`config.mk`:
```
export PLATFORM = asap7
export DESIGN_NAME = sa_cache_miss_ctrl
export DESIGN_NICKNAME = d
export VERILOG_FILES = /design/src/rtl/sa_cache_miss_ctrl.sv
export SDC_FILE = /design/constraint.sdc
export NUM_CORES = 1
export LEC_CHECK = 0
export BUFFER_PORTS_ARGS = -buffer_cell BUFx2_ASAP7_75t_R
export CAP_MARGIN = 20
export CORE_ASPECT_RATIO = 1.1
export CORE_MARGIN = 1.5
export CORE_UTILIZATION = 35
export CORNER = BC
export DETAILED_ROUTE_END_ITERATION = 10
export PLACE_DENSITY = 0.6
export SYNTH_ARGS = -nofsm -noshare
export SYNTH_HDL_FRONTEND = slang
export SYNTH_SLANG_ARGS = --single-unit
export TNS_END_PERCENT = 100
```
`constraint.sdc`:
```
# times in ps, capacitances in fF
create_clock -name clk -period 490 [get_ports clk]
set_input_delay 49 -clock clk [delete_from_list [all_inputs] [get_ports clk]]
set_output_delay 49 -clock clk [all_outputs]
set_load 0.5 [all_outputs]
```
`src/rtl/sa_cache_miss_ctrl.sv`:
```
// Miss sequencer between a CPU load/store port, a 4-way set-associative cache and a
// line-granular memory port: lookup, optional victim writeback, line fill, replay.
`timescale 1ns / 1ps

module sa_cache_miss_ctrl #(
    parameter int unsigned TAG_W      = 18,
    parameter int unsigned IDX_W      = 8,
    parameter int unsigned OFF_W      = 6,
    parameter int unsigned DATA_W     = 32,
    parameter int unsigned LOOKUP_LAT = 1,
    parameter int unsigned TIMEOUT    = 256
) (
    input  logic              clk,
    input  logic              rst_n,
    // CPU port
    input  logic              cpu_req,
    input  logic              cpu_we,
    input  logic [31:0]       cpu_addr,
    input  logic [DATA_W-1:0] cpu_wdata,
    output logic              cpu_ready,
    output logic              cpu_done,
    output logic              cpu_err,
    output logic [DATA_W-1:0] cpu_rdata,
    // cache port
    output logic [TAG_W-1:0]  c_tag,
    output logic [IDX_W-1:0]  c_index,
    output logic [OFF_W-1:0]  c_offset,
    output logic [DATA_W-1:0] c_dataW,
    output logic              c_memRW,
    output logic [DATA_W-1:0] c_mem_line,
    output logic              c_mem_resp,
    input  logic [DATA_W-1:0] c_data,
    input  logic              c_miss,
    input  logic              c_evict,
    input  logic [DATA_W-1:0] c_evict_data,
    input  logic [31:0]       c_evict_addr,
    // memory port
    output logic              mem_req,
    output logic              mem_we,
    output logic [31:0]       mem_addr,
    output logic [DATA_W-1:0] mem_wdata,
    input  logic              mem_ack,
    input  logic [DATA_W-1:0] mem_rdata,
    // statistics
    output logic [15:0]       miss_cnt
);

    localparam int unsigned LAT_W = $clog2(LOOKUP_LAT + 1);
    localparam int unsigned TMR_W = (TIMEOUT > 2) ? $clog2(TIMEOUT) : 1;

    typedef enum logic [2:0] {
        StIdle,
        StLookup,
        StWb,
        StFill,
        StResp,
        StDone,
        StErr
    } state_e;

    state_e            state_q, state_d;
    logic [TAG_W-1:0]  tag_q, tag_d;
    logic [IDX_W-1:0]  index_q, index_d;
    logic [OFF_W-1:0]  offset_q, offset_d;
    logic              we_q, we_d;
    logic [DATA_W-1:0] wdata_q, wdata_d;
    logic              replay_q, replay_d;
    logic [LAT_W-1:0]  lat_cnt_q, lat_cnt_d;
    logic [TMR_W-1:0]  timer_q, timer_d;
    logic [DATA_W-1:0] rdata_q, rdata_d;
    logic [DATA_W-1:0] mem_line_q, mem_line_d;
    logic [DATA_W-1:0] evict_data_q, evict_data_d;
    logic [31:0]       evict_addr_q, evict_addr_d;
    logic [15:0]       miss_cnt_q, miss_cnt_d;

    logic lookup_due;
    logic timer_exp;

    // Cache outputs are trusted only once the inputs have been stable LOOKUP_LAT cycles.
    assign lookup_due = (lat_cnt_q == LAT_W'(LOOKUP_LAT));
    // Expiring one short of TIMEOUT bounds mem_req to TIMEOUT-1 cycles per transfer.
    assign timer_exp  = (timer_q == TMR_W'(TIMEOUT - 2));

    always_ff @(posedge clk or negedge rst_n) begin
        if (!rst_n) begin
            state_q      <= StIdle;
            tag_q        <= '0;
            index_q      <= '0;
            offset_q     <= '0;
            we_q         <= 1'b0;
            wdata_q      <= '0;
            replay_q     <= 1'b0;
            lat_cnt_q    <= '0;
            timer_q      <= '0;
            rdata_q      <= '0;
            mem_line_q   <= '0;
            evict_data_q <= '0;
            evict_addr_q <= '0;
            miss_cnt_q   <= '0;
        end else begin
            state_q      <= state_d;
            tag_q        <= tag_d;
            index_q      <= index_d;
            offset_q     <= offset_d;
            we_q         <= we_d;
            wdata_q      <= wdata_d;
            replay_q     <= replay_d;
            lat_cnt_q    <= lat_cnt_d;
            timer_q      <= timer_d;
            rdata_q      <= rdata_d;
            mem_line_q   <= mem_line_d;
            evict_data_q <= evict_data_d;
            evict_addr_q <= evict_addr_d;
            miss_cnt_q   <= miss_cnt_d;
        end
    end

    always_comb begin
        state_d      = state_q;
        tag_d        = tag_q;
        index_d      = index_q;
        offset_d     = offset_q;
        we_d         = we_q;
        wdata_d      = wdata_q;
        replay_d     = replay_q;
        lat_cnt_d    = lat_cnt_q;
        timer_d      = timer_q;
        rdata_d      = rdata_q;
        mem_line_d   = mem_line_q;
        evict_data_d = evict_data_q;
        evict_addr_d = evict_addr_q;
        miss_cnt_d   = miss_cnt_q;

        unique case (state_q)
            StIdle: begin
                if (cpu_req) begin
                    offset_d  = cpu_addr[OFF_W-1:0];
                    index_d   = cpu_addr[OFF_W +: IDX_W];
                    tag_d     = cpu_addr[OFF_W+IDX_W +: TAG_W];
                    we_d      = cpu_we;
                    wdata_d   = cpu_wdata;
                    replay_d  = 1'b0;
                    lat_cnt_d = '0;
                    state_d   = StLookup;
                end
            end
            StLookup: begin
                if (lookup_due) begin
                    lat_cnt_d = '0;
                    if (!c_miss) begin
                        rdata_d = we_q ? '0 : c_data;
                        state_d = StDone;
                    end else if (replay_q) begin
                        // The line just returned is still missing: give up.
                        rdata_d = '0;
                        state_d = StErr;
                    end else begin
                        miss_cnt_d = (miss_cnt_q == 16'hFFFF) ? miss_cnt_q : miss_cnt_q + 16'd1;
                        timer_d    = '0;
                        if (c_evict) begin
                            evict_addr_d = c_evict_addr;
                            evict_data_d = c_evict_data;
                            state_d      = StWb;
                        end else begin
                            state_d = StFill;
                        end
                    end
                end else begin
                    lat_cnt_d = lat_cnt_q + LAT_W'(1);
                end
            end
            StWb: begin
                if (mem_ack) begin
                    timer_d = '0;
                    state_d = StFill;
                end else if (timer_exp) begin
                    rdata_d = '0;
                    state_d = StErr;
                end else begin
                    timer_d = timer_q + TMR_W'(1);
                end
            end
            StFill: begin
                if (mem_ack) begin
                    mem_line_d = mem_rdata;
                    state_d    = StResp;
                end else if (timer_exp) begin
                    rdata_d = '0;
                    state_d = StErr;
                end else begin
                    timer_d = timer_q + TMR_W'(1);
                end
            end
            StResp: begin
                replay_d  = 1'b1;
                lat_cnt_d = '0;
                state_d   = StLookup;
            end
            StDone:  state_d = StIdle;
            StErr:   state_d = StIdle;
            default: state_d = StIdle;
        endcase
    end

    // Outputs are decoded from state so that reset removes them asynchronously.
    always_comb begin
        cpu_ready = (state_q == StIdle);
        cpu_done  = (state_q == StDone) || (state_q == StErr);
        cpu_err   = (state_q == StErr);
        mem_req   = (state_q == StWb) || (state_q == StFill);
        mem_we    = (state_q == StWb);
        mem_addr  = 32'({tag_q, index_q, {OFF_W{1'b0}}});
        mem_wdata = '0;
        if (state_q == StWb) begin
            mem_addr  = evict_addr_q;
            mem_wdata = evict_data_q;
        end
    end

    assign cpu_rdata  = rdata_q;
    assign c_tag      = tag_q;
    assign c_index    = index_q;
    assign c_offset   = offset_q;
    assign c_dataW    = wdata_q;
    assign c_memRW    = we_q;
    assign c_mem_line = mem_line_q;
    assign c_mem_resp = (state_q == StResp);
    assign miss_cnt   = miss_cnt_q;

endmodule

```
Word level (Yosys, flattened, before mapping)
Cells that the tools add are included.
Cells by class
  add/sub/neg operators: 3
  multipliers: 0
  divide/modulo/power cells: 0
  $lt $le $gt $ge: 0
  equal/unequal tests: 16
  shift-type cells: 0
  mux-type cells: 29
  bitwise gates (word level): 2
  reduce and logical (&&, ||, !) cells: 17
Operator list (count)
  two-way mux 32 bit: 8
  case mux 32 bit (2 select lines): 1
  two-way mux 8 bit: 6
  case mux 8 bit (3 select lines): 1
  two-way mux 3 bit: 7
  AND reduction 5 bit: 4
  adder 16 x 1 -> 16 bit, second input constant: 1
  == test 16 bit, second input constant: 1
  case mux 3 bit (5 select lines): 1
  inequality test 2 bit, second input constant: 6
  AND reduction 2 bit: 5
  == test 3 bit, second input constant: 3
  adder 8 x 1 -> 8 bit, second input constant: 1
  == test 8 bit, second input constant: 1
  == test 3 x 2 -> 1 bit, second input constant: 2
  nonzero test 3 bit: 2
  nonzero test 2 bit: 2
  == test 3 x 1 -> 1 bit, second input constant: 1
  logical NOT 3 bit: 1
  two-way mux 1 bit: 3
  inequality test 3 bit, second input constant: 1
  case mux 1 bit (3 select lines): 1
  logical OR 1 bit: 2
  inequality test 2 x 1 -> 1 bit, second input constant: 1
  4 further kinds: 5
Storage, ports and cells
  register bits after elaboration: 222
  bits in latches: 0
  memory bits (writable): 0
  bits in read-only memories: 0
  input port bits: 199
  output and inout port bits: 215
  memories: 0

Logic depth before layout (Yosys ltp)
Gate-level depths: netlist (run 1).
  depth after elaboration: 5
  gate-level depth with buffers: 8

Worst setup path after synthesis (run 1)
OpenSTA, ideal clock, no wires.
  path type: register to output
  from: register state_q[1]
  to: output port mem_addr[10]
  arrival time: 185.0 ps
  required time: 441.0 ps
  path slack: 256.0 ps
  stages on the path, launching flop included: 8
  cell sequence: DFFASRHQNx1 BUFx4f BUFx2 OR3x1 INVx1 BUFx2 NAND2x1 OA21x2
On the way
  longest elaborated chain between the ends: 2
RTL lines
  start: declaration: RTL line 61  | state_e state_q, state_d;
  start signal: assignment: RTL line 86  | state_q <= StIdle;
  start signal: assignment: RTL line 101  | state_q <= state_d;
  == test 3 x 2 -> 1 bit: RTL line 214  | if (state_q == StWb) begin
  two-way mux 32 bit: RTL line 214
  end: declaration: RTL line 40  | output logic [31:0] mem_addr,
Every way passes these cells.

Worst setup path in the final report (run 1)
  from: register state_q[2]
  to: output port mem_addr[13]
The elaborated chain is that of the path after synthesis.

==> results of run 1 <==
==> cell usage in the layout, fill, tap and decap left out, types with 6 or more instances in the layout <==
master and instances:
AND2x2 12, AND3x1 41, AO21x1 198, BUFx16f 10, BUFx2 573, BUFx3 9, BUFx8 6, DFFASRHQNx1 222
INVx1 156, NAND2x1 32, NOR2x1 204, OA21x2 30, OAI21x1 10, OR3x1 16, OR4x1 11, TIEHIx1 222
XNOR2x2 9
==> worst register-to-register path: cells and delay by family, from the launching register on <==
family,cells,stage delay (ps)
simple gates,3,117
buf+inv,2,117
compound gates,1,19
flops,1,66
==> flip-flops by register name, indices dropped and copies added (netlist names), 16 cells and up <==
signal        flops
c_dataW          32
evict_addr_q     32
cpu_rdata        32
c_mem_line       32
c_tag            18
evict_data_q     32
miss_cnt         16
==> through the flow <==
step                      setup WS [ps]  utilization [%]
final                              93.8             48.7
after global routing               81.2             48.7
after CTS                          96.7             48.3
after detailed placement            165             44.9
after global placement              171             44.9
after floorplan                     256                -
==> metal layers <==
metal	routed length, microns	vias to the layer above
M1	-	4541
M2	1480	6410
M3	1910	803
M4	459	276
M5	296	0
M6	0	0
M7	0	-
==> how the worst min path moves through the flow <==
stage	slack, ps	end	from	depth (start not counted)
3_3_place_gp	40	miss_cnt[15]	miss_cnt[15]	1
2_1_floorplan	32	c_dataW[0]	rst_n	0
5_1_grt	0.3	evict_data_q[8]	c_evict_data[8]	2
3_5_place_dp	42	miss_cnt[15]	miss_cnt[15]	1
6_report	-3	cpu_rdata[13]	rst_n	1
4_1_cts	0.1	c_tag[10]	cpu_addr[24]	2
==> power groups by stage <==
stage	Clock (W)	Sequential [W]	Combinational (W)
5_1_grt	0.000533	0.00136	0.00155
3_5_place_dp	0	0.00135	0.00144
2_1_floorplan	0	0.00130	0.00101
3_3_place_gp	0	0.00135	0.00143
4_1_cts	0.000517	0.00134	0.00147
6_report	0.000506	0.00134	0.00147
==> logic make-up after synthesis <==
family	count (synthesis)	share of synthesized area (%)
AND/OR/NAND/NOR	337	20.0
AO/OA/AOI/OAI	244	14.8
flip-flops	222	55.8
buffers and inverters	220	7.96
XOR/XNOR	13	1.41
other	1	0.0290
==> cell type report <==
| type | count | area share, % |
|---|---|---|
| Tie cell | 222 | 4.67 |
| Timing Repair Buffer | 583 | 20.6 |
| Clock inverter | 1 | 0.0350 |
| Tap cell | 160 | 2.24 |
| Multi-Input combinational cell | 594 | 26.3 |
| Sequential cell | 222 | 40.5 |
| Inverter | 158 | 3.34 |
| Clock buffer | 20 | 2.34 |
==> what timing repair did <==
| item | in CTS | in global routing |
|---|---|---|
| endpoints found under the hold margin | 136 | 23 |
| setup endpoints to repair | 0 | 0 |
| setup buffers | 0 | 0 |
| hold buffers | 136 | 23 |
==> results.sh, run 1 <==
export IMPL_die_area_sq_um=565
export IMPL_p_switching_w=0.00114
export IMPL_hp_class="in -> async"
export IMPL_slew_viol_final=0
export IMPL_fin_crit_ps=396
export IMPL_hold_slack_ps=-3.50
export IMPL_skew_ps=6.71
export IMPL_clock_root_buffer="BUFx8"
export IMPL_place_congestion=0.557
export IMPL_startpoint_type="flip-flop"
export IMPL_final_seq_area_sq_um=84.2
export IMPL_drive_above_1_share_pct=37.1
export IMPL_crit_chain="INVx1, OR3x1, INVx2, OA21x2, BUFx2"
export IMPL_ctsHtreeMaxLevel=1
export IMPL_clk_path_buf_depth=3
export IMPL_crit_path_end_kind="output pin"
export IMPL_floorplan_rows=80
export IMPL_critical_path_slowest_cell="DFFASRHQNx1"
export IMPL_wl_per_cell_microns=2.12
export IMPL_num_vias=12030
export IMPL_grt_max_degree=86
export IMPL_drc=0
export IMPL_crit_type="reg -> out"
export IMPL_nets=1993
export IMPL_dp_cells=1780
export IMPL_synth_top_area_share_pct=55.8
export IMPL_async_flop_share_pct=100
export IMPL_rrSetupSlack_ps=165
export IMPL_cp_depth=5
export IMPL_r2r_start="state_q[2]"
export IMPL_critPathMaxStageDelay_ps=66
export IMPL_crit_start="state_q[2]"
export IMPL_fin_area_sq_um=208
export IMPL_reg2reg_depth=6
export IMPL_outcome="complete, but fails checks"
export IMPL_intPower_w=0.00217
export IMPL_die_h_microns=24.8
export IMPL_failed_checks="negative hold slack"
export IMPL_synthFlopType="DFFASRHQNx1"
export IMPL_hold_viol=8
export IMPL_p_sw_share_pct=34.5
export IMPL_grt_pass1_vias=11337
export IMPL_stdcell_count=1960
export IMPL_grt_ovfl_total=0
export IMPL_n_fill_cell=2234
export IMPL_power_density_nw_per_um2=15900
export IMPL_relSlewSlack_pct=18.3
export IMPL_clk_latency_ps=62
export IMPL_power_w=0.00332
export IMPL_cp_required_ps=441
export IMPL_power_frac_comb_pct=44.3
export IMPL_netlist_instances=1037
export IMPL_ys_top_cells_by_area="DFFASRHQNx1 (56%), NOR2x1 (12%), AO21x1 (11%)"
export IMPL_synth_most_common_cell="DFFASRHQNx1"
export IMPL_yosysWarnings=1
export IMPL_hpwl_microns=3130
export IMPL_busiest_layer="M2"
export IMPL_cts_resized=0
export IMPL_core_sq_um=427
export IMPL_syn_area_sq_um=151
export IMPL_vias_per_cell=6.14
export IMPL_grt_use_m2_pct=18.6
export IMPL_synth_area_leader_cell="DFFASRHQNx1"
export IMPL_syn_avg_cell_area_sq_um=0.145
export IMPL_place_area_sq_um=191
export IMPL_drt_pass1_iter_count=3
export IMPL_fin_setup_tns_ps=0
export IMPL_start_util_pct=35.3
export IMPL_tightest_slew_ps=261
export IMPL_worst_path_max_fanout=53
export IMPL_critPathCapture="mem_addr[13]"
export IMPL_synth_seq_cells=222
export IMPL_synth_common_cells="DFFASRHQNx1 (222), NOR2x1 (205), AO21x1 (198)"
export IMPL_die_w_microns=22.8
export IMPL_crit_buf_inv=3
export IMPL_setup_viol=0
export IMPL_multi_input_area_sq_um=54.8
export IMPL_drt_iter0_drc=307
export IMPL_clk_pin_slew_ps=14
export IMPL_groute_usage_overall_pct=8.48
export IMPL_ir_drop_mv=4.45
export IMPL_fin_crit_sh_pct=80.9
export IMPL_grt_use_m4_pct=3.30
export IMPL_numCtsBuffers=13
export IMPL_fmax_mhz=2520
export IMPL_pin_count=414
export IMPL_r2r_end="evict_addr_q[19]"
export IMPL_cp_arrival_ps=347
export IMPL_power_frac_seq_pct=40.4
export IMPL_grt_util_m3_pct=16.5
export IMPL_port_buffers=413
export IMPL_synthToLayoutAreaGrowth_pct=37.9
export IMPL_p_leak_nw=97.0
export IMPL_grt_pass1_wl_microns=6210
export IMPL_clkSinkCount=222
export IMPL_rsz0062_at_grt="no"
export IMPL_yosysSeqAreaShare_pct=55.8
export IMPL_clock_power_share_pct=15.3
export IMPL_drt_total_wl_microns=4150
export IMPL_n_antenna_cell=0
export IMPL_path_delay_family="buffers and inverters"
export IMPL_ys_types=32
export IMPL_ant_nets=0
export IMPL_maxCapViolCount=0
export IMPL_cts_tree="done"
(Power assumes the default switching activity.)
==> inputs of run 2 (changes only) <==
Settings changed: ABC_AREA from default to 1, PLACE_DENSITY 0.6 to 0.59.
Clock period 490 ps to 410 ps, I/O delays scaled along.
==> run 2 against run 1 <==
- the run now ends clean
- final cell count increased by 15%
- register-to-register slack lost 32 ps
- via count grew 15%
- core utilization is 0.16 points lower
- combinational power up 54%
- area after synthesis rose by 14%
- count of clock-buffer cells in the layout up 2
- critical endpoint is now cpu_ready
- sequential cell count did not move
- design area up 13%
- sequential power up 16%
- routed wire length is 15% higher
==> results.sh, run 2 <==
export IMPL_clkSinkCount=222
export IMPL_drive_above_1_share_pct=38.8
export IMPL_utilization_pct=48.6
export IMPL_wl_per_cell_microns=2.12
export IMPL_power_density_nw_per_um2=19200
export IMPL_fin_crit_ps=351
export IMPL_pin_count=414
export IMPL_final_seq_area_sq_um=84.2
export IMPL_synth_common_cells="DFFASRHQNx1 (222), INVx1 (199), NOR2x1 (193)"
export IMPL_p_leak_nw=113
export IMPL_setup_viol=0
export IMPL_cts_tree="done"
export IMPL_numCtsBuffers=14
export IMPL_nets=2269
export IMPL_synthFlopType="DFFASRHQNx1"
export IMPL_yosysWarnings=1
export IMPL_hpwl_microns=3480
export IMPL_synth_compound_area_share_pct=14.6
export IMPL_ctsHtreeMaxLevel=1
export IMPL_ir_drop_mv=9.34
export IMPL_synth_comb_area_leader="simple AND/OR/NAND/NOR gates"
export IMPL_synth_most_common_cell="DFFASRHQNx1"
export IMPL_drc=0
export IMPL_synth_xor_area_share_pct=1.30
export IMPL_synth_top_area_share_pct=48.8
export IMPL_clock_root_buffer="BUFx8"
export IMPL_ys_top_cells_by_area="DFFASRHQNx1 (49%), NOR2x1 (9.8%), AO21x1 (8.4%)"
export IMPL_netlist_instances=1243
export IMPL_yosysSeqAreaShare_pct=48.8
export IMPL_worst_path_max_fanout=66
export IMPL_synth_area_leader_cell="DFFASRHQNx1"
export IMPL_cp_arrival_ps=310
export IMPL_place_congestion=0.552
export IMPL_drt_total_wl_microns=4760
export IMPL_drt_pass1_iter_count=4
export IMPL_groute_usage_overall_pct=8.70
export IMPL_clk_latency_ps=63
export IMPL_cp_required_ps=369
export IMPL_outcome="finished, final reports clean"
export IMPL_hold_slack_ps=2.61
export IMPL_synth_seq_cells=222
export IMPL_n_fill_cell=2544
export IMPL_maxCapViolCount=0
export IMPL_syn_avg_cell_area_sq_um=0.139
export IMPL_grt_pass1_vias=12760
export IMPL_grt_ovfl_total=0
export IMPL_relSlewSlack_pct=21.4
export IMPL_layout_commonest_cell="BUFx2"
export IMPL_drt_iter0_drc=208
export IMPL_floorplan_rows=85
export IMPL_start_util_pct=35.6
export IMPL_hp_class="in -> reg"
export IMPL_place_area_sq_um=212
export IMPL_num_vias=13845
export IMPL_die_h_microns=26.3
export IMPL_synthSimpleGateAreaFrac_pct=25.7
export IMPL_fin_setup_tns_ps=0
export IMPL_syn_area_sq_um=172
export IMPL_clk_path_buf_depth=3
export IMPL_core_sq_um=485
export IMPL_fin_area_sq_um=235
export IMPL_grt_max_degree=90
export IMPL_post_cts_repair_setup_buffers=0
export IMPL_multi_input_area_sq_um=71.9
export IMPL_hold_viol=0
export IMPL_rsz0062_at_grt="no"
export IMPL_die_area_sq_um=635
export IMPL_synthAdderAreaFrac_pct=0
export IMPL_clk_pin_slew_ps=15
export IMPL_preCtsSetupSlack_ps=143
export IMPL_ys_types=28
export IMPL_fin_crit_sh_pct=85.7
export IMPL_tightest_slew_ps=251
export IMPL_slew_viol_final=0
export IMPL_ant_nets=0
export IMPL_fmax_mhz=2850
export IMPL_n_antenna_cell=0
export IMPL_grt_pass1_wl_microns=7200
export IMPL_die_w_microns=24.2
export IMPL_setup_slack_ps=58.5
export IMPL_crit_type="reg -> out"
export IMPL_crit_path_end_kind="output pin"
export IMPL_skew_ps=5.80
export IMPL_port_buffers=413
export IMPL_async_flop_share_pct=100
export IMPL_startpoint_type="flip-flop"
export IMPL_layout_common_cells="BUFx2 (649), DFFASRHQNx1 (222), TIEHIx1 (222)"
export IMPL_vias_per_cell=6.16
export IMPL_synthToLayoutAreaGrowth_pct=36.6
[run 2: changes by cell type in the layout (fill, tap and decap cells not counted), sizes merged, moves of 12 or more]
cell / change
AND2: +33
BUF: +87
AOI21: +40
AO21: -32
AND3: +31
OR3: -17
NOR3: +32
XOR2: +12
OAI21: +15
INV: +50
NAND2: +70
[run 2: worst paths after layout]
check | start | end | slack [ps] | cells past startpoint
max in group asynchronous | rst_n | cpu_rdata[15] | 247 | 5
worst min register to register | cpu_rdata[14] | cpu_rdata[14] | 46 | 3
min in group asynchronous | rst_n | evict_data_q[18] | 6 | 3
worst min-delay path | c_evict_data[29] | evict_data_q[29] | 3 | 3
worst max-delay path | state_q[2] | cpu_ready | 59 | 5
worst max register to register | state_q[2] | cpu_rdata[12] | 133 | 7
[run 2: cells by family (layout without fill, tap and decap cells)]
kind of cell    count (synthesis)  count (layout)
other cells                     1             222
compound gates                260             260
buf+inv                       285             899
xor+xnor                       14              14
simple gates                  461             461
flops                         222             222
[run 2: what timing repair did]
action	in CTS	in global routing
hold buffers	229	7
resized for setup	0	0
endpoints found under the setup margin	0	0
endpoints found under the hold margin	162	15
[run 2: layout make-up]
| cell class | count | area share [%] |
|---|---|---|
| clock buffer | 22 | 2.46 |
| clock inverter | 2 | 0.0620 |
| inverter | 207 | 3.93 |
| multi-input combinational | 735 | 30.5 |
| sequential | 222 | 35.8 |
| tap | 170 | 2.11 |
| tie | 222 | 4.13 |
| timing repair buffer | 668 | 21.0 |
[run 2: metrics by stage]
| step | total power, W | instances |
|---|---|---|
| final | 0.00452 | 2248 |
| after global routing | 0.00470 | 2248 |
| after CTS | 0.00455 | 2240 |
| after detailed placement | 0.00380 | 1987 |
| after global placement | 0.00378 | 1987 |
| after floorplan | 0.00322 | 1464 |
[run 2: critical path, cell delays in order (launching register included)]
cell         delay, ps
DFFASRHQNx1         61
AND2x2              28
NAND2x1             16
INVx2               12
BUFx3               28
BUFx2               41
[run 2: routing by layer]
metal,routed length (microns),vias to the layer above,global-route usage [%],share of wire (%)
M7,0,-,0,0
M6,0,0,0,0
M5,333,0,3.67,7.0
M4,465,285,2.84,9.8
M3,2230,817,17.1,47
M2,1740,7480,19.1,36
M1,-,5263,-,-
[run 2: power breakdown]
part           leakage, nW  internal [W]  total [W]  switching [W]
clock                 5.81      0.000397   0.000695       0.000298
sequential            25.4       0.00134    0.00156       0.000227
combinational         81.4       0.00109    0.00226        0.00118
total                  113       0.00282    0.00452        0.00170
==> inputs of run 3 (changes only) <==
Settings changed: CTS_BUF_LIST from default to BUFx8_ASAP7_75t_R, PLACE_DENSITY 0.59 to 0.64.
Clock period 410 ps to 310 ps, I/O delays scaled along.
==> run 3 against run 2 <==
- non-clock buffer count up 190
- clock power up 27%
- clock skew up 0.84 ps
- sequential power up 33%
- combinational power up 43%
- first-iteration DRC count up 50%
- power up 37%
- die area unchanged
- largest cell class unchanged
==> results.sh, run 3 (synthesis results as in run 2) <==
export IMPL_nets=2472
export IMPL_synthToLayoutAreaGrowth_pct=45.1
export IMPL_power_frac_comb_pct=52.2
export IMPL_n_antenna_cell=0
export IMPL_die_area_sq_um=635
export IMPL_maxCapViolCount=0
export IMPL_start_util_pct=35.6
export IMPL_cts_resized=0
export IMPL_port_buffers=413
export IMPL_ant_nets=0
export IMPL_layout_common_cells="BUFx2 (823), DFFASRHQNx1 (222), TIEHIx1 (222)"
export IMPL_grt_pass1_wl_microns=7680
export IMPL_skew_ps=6.63
export IMPL_hold_viol=0
export IMPL_clock_root_buffer="BUFx8"
export IMPL_fmax_mhz=3400
export IMPL_p_leak_nw=121
export IMPL_critical_path_slowest_cell="DFFASRHQNx1"
export IMPL_drt_iter0_drc=312
export IMPL_crit_chain="INVx2, NAND2x2, NOR2x2, BUFx6f, NAND2x1, OA21x2, BUFx2"
export IMPL_cts_tree="done"
export IMPL_reg2reg_depth=7
export IMPL_grt_max_degree=66
export IMPL_drt_pass1_iter_count=4
export IMPL_intPower_w=0.00386
export IMPL_place_congestion=0.570
export IMPL_fin_crit_ps=294
export IMPL_drive_above_1_share_pct=44.2
export IMPL_cp_arrival_ps=263
export IMPL_clock_power_share_pct=14.2
export IMPL_fin_crit_sh_pct=94.9
export IMPL_crit_path_end_kind="output pin"
export IMPL_worst_path_max_fanout=31
export IMPL_crit_start="state_q[1]"
export IMPL_outcome="finished, final reports clean"
export IMPL_power_density_nw_per_um2=24800
export IMPL_relSlewSlack_pct=37.7
export IMPL_power_w=0.00620
export IMPL_power_frac_seq_pct=33.5
export IMPL_rsz0062_at_grt="no"
export IMPL_setup_viol=0
export IMPL_vias_per_cell=6.10
export IMPL_hp_class="in -> reg"
export IMPL_clkSinkCount=222
export IMPL_wl_per_cell_microns=2.03
export IMPL_drc=0
export IMPL_drt_total_wl_microns=5000
export IMPL_die_w_microns=24.2
export IMPL_die_h_microns=26.3
export IMPL_hpwl_microns=3530
export IMPL_pin_count=414
export IMPL_floorplan_rows=85
export IMPL_p_switching_w=0.00234
export IMPL_core_sq_um=485
export IMPL_num_vias=15013
export IMPL_numCtsBuffers=27
export IMPL_clk_path_buf_depth=3
export IMPL_fin_setup_tns_ps=0
export IMPL_holdPathStages=5
export IMPL_critPathCapture="mem_addr[17]"
export IMPL_ctsHtreeMaxLevel=1
export IMPL_cp_required_ps=279
export IMPL_grt_ovfl_total=0
export IMPL_clk_pin_slew_ps=11
export IMPL_tightest_slew_ps=199
export IMPL_ir_drop_mv=10.8
export IMPL_groute_usage_overall_pct=9.23
export IMPL_r2r_start="miss_cnt[0]"
export IMPL_layout_commonest_cell="BUFx2"
export IMPL_slew_viol_final=0
export IMPL_startpoint_type="flip-flop"
export IMPL_clk_latency_ps=65
export IMPL_r2r_end="miss_cnt[13]"
export IMPL_grt_pass1_vias=14433
export IMPL_critPathMaxStageDelay_ps=53
export IMPL_rrSetupSlack_ps=61
export IMPL_p_sw_share_pct=37.7
export IMPL_crit_type="reg -> out"
run 3: worst max-delay path, delay by kind of cell (launching register included):
| kind | cells | cell delay, ps |
|---|---|---|
| AO/OA/AOI/OAI | 1 | 17 |
| buffers and inverters | 3 | 57 |
| flip-flops | 1 | 53 |
| AND/OR/NAND/NOR | 3 | 57 |
run 3: how the worst min path moves through the flow:
stage / startpoint / slack, ps / to
floorplan: rst_n / 14 / c_dataW[0]
global placement: mem_rdata[30] / 46 / c_mem_line[30]
detailed placement: c_evict_addr[1] / 46 / evict_addr_q[1]
CTS: c_evict_addr[3] / 0.03 / evict_addr_q[3]
global route: cpu_addr[31] / 0.2 / c_tag[17]
finish: c_data[23] / 4 / cpu_rdata[23]
run 3: area by class of cell:
class,instances,area (sq um)
tap,170,4.96
fill,2407,234
inverter,207,9.24
clock buffer,32,5.60
clock inverter,14,0.831
multi-input combinational,735,71.9
timing repair buffer,858,63.8
sequential,222,84.2
tie,222,9.71
run 3: power groups by stage:
stage	sequential (W)	clock, W	combinational, W
after detailed placement	0.00211	0	0.00292
final	0.00208	0.000882	0.00324
after global routing	0.00210	0.000935	0.00340
after CTS	0.00209	0.000900	0.00321
after floorplan	0.00205	0	0.00221
after global placement	0.00210	0	0.00290
run 3: layer usage:
| layer | GRT usage [%] | wire length [microns] | vias to the layer above |
|---|---|---|---|
| M2 | 19.5 | 1680 | 7991 |
| M5 | 4.05 | 359 | 0 |
| M1 | - | - | 5678 |
| M6 | 0 | 0 | 0 |
| M4 | 2.85 | 530 | 310 |
| M3 | 18.8 | 2430 | 1034 |
| M7 | 0 | 0 | - |
run 3: timing repair:
action	4_1_cts	5_1_grt
setup buffers	3	4
hold endpoints to repair	226	5
pin swaps	1	0
endpoints found under the setup margin	2	1
hold buffers	406	5
run 3: per-stage QoR:
stage	setup WS (ps)	instances	hold WS [ps]	area (sq um)	util, %
6_report	15.7	2460	3.65	250	51.6
5_1_grt	2.32	2460	0.172	250	51.6
4_1_cts	2.57	2451	0.0278	249	51.5
3_5_place_dp	65.3	1996	45.9	213	44.0
3_3_place_gp	70.1	1996	45.7	213	44.0
2_1_floorplan	110	1464	14.1	182	-
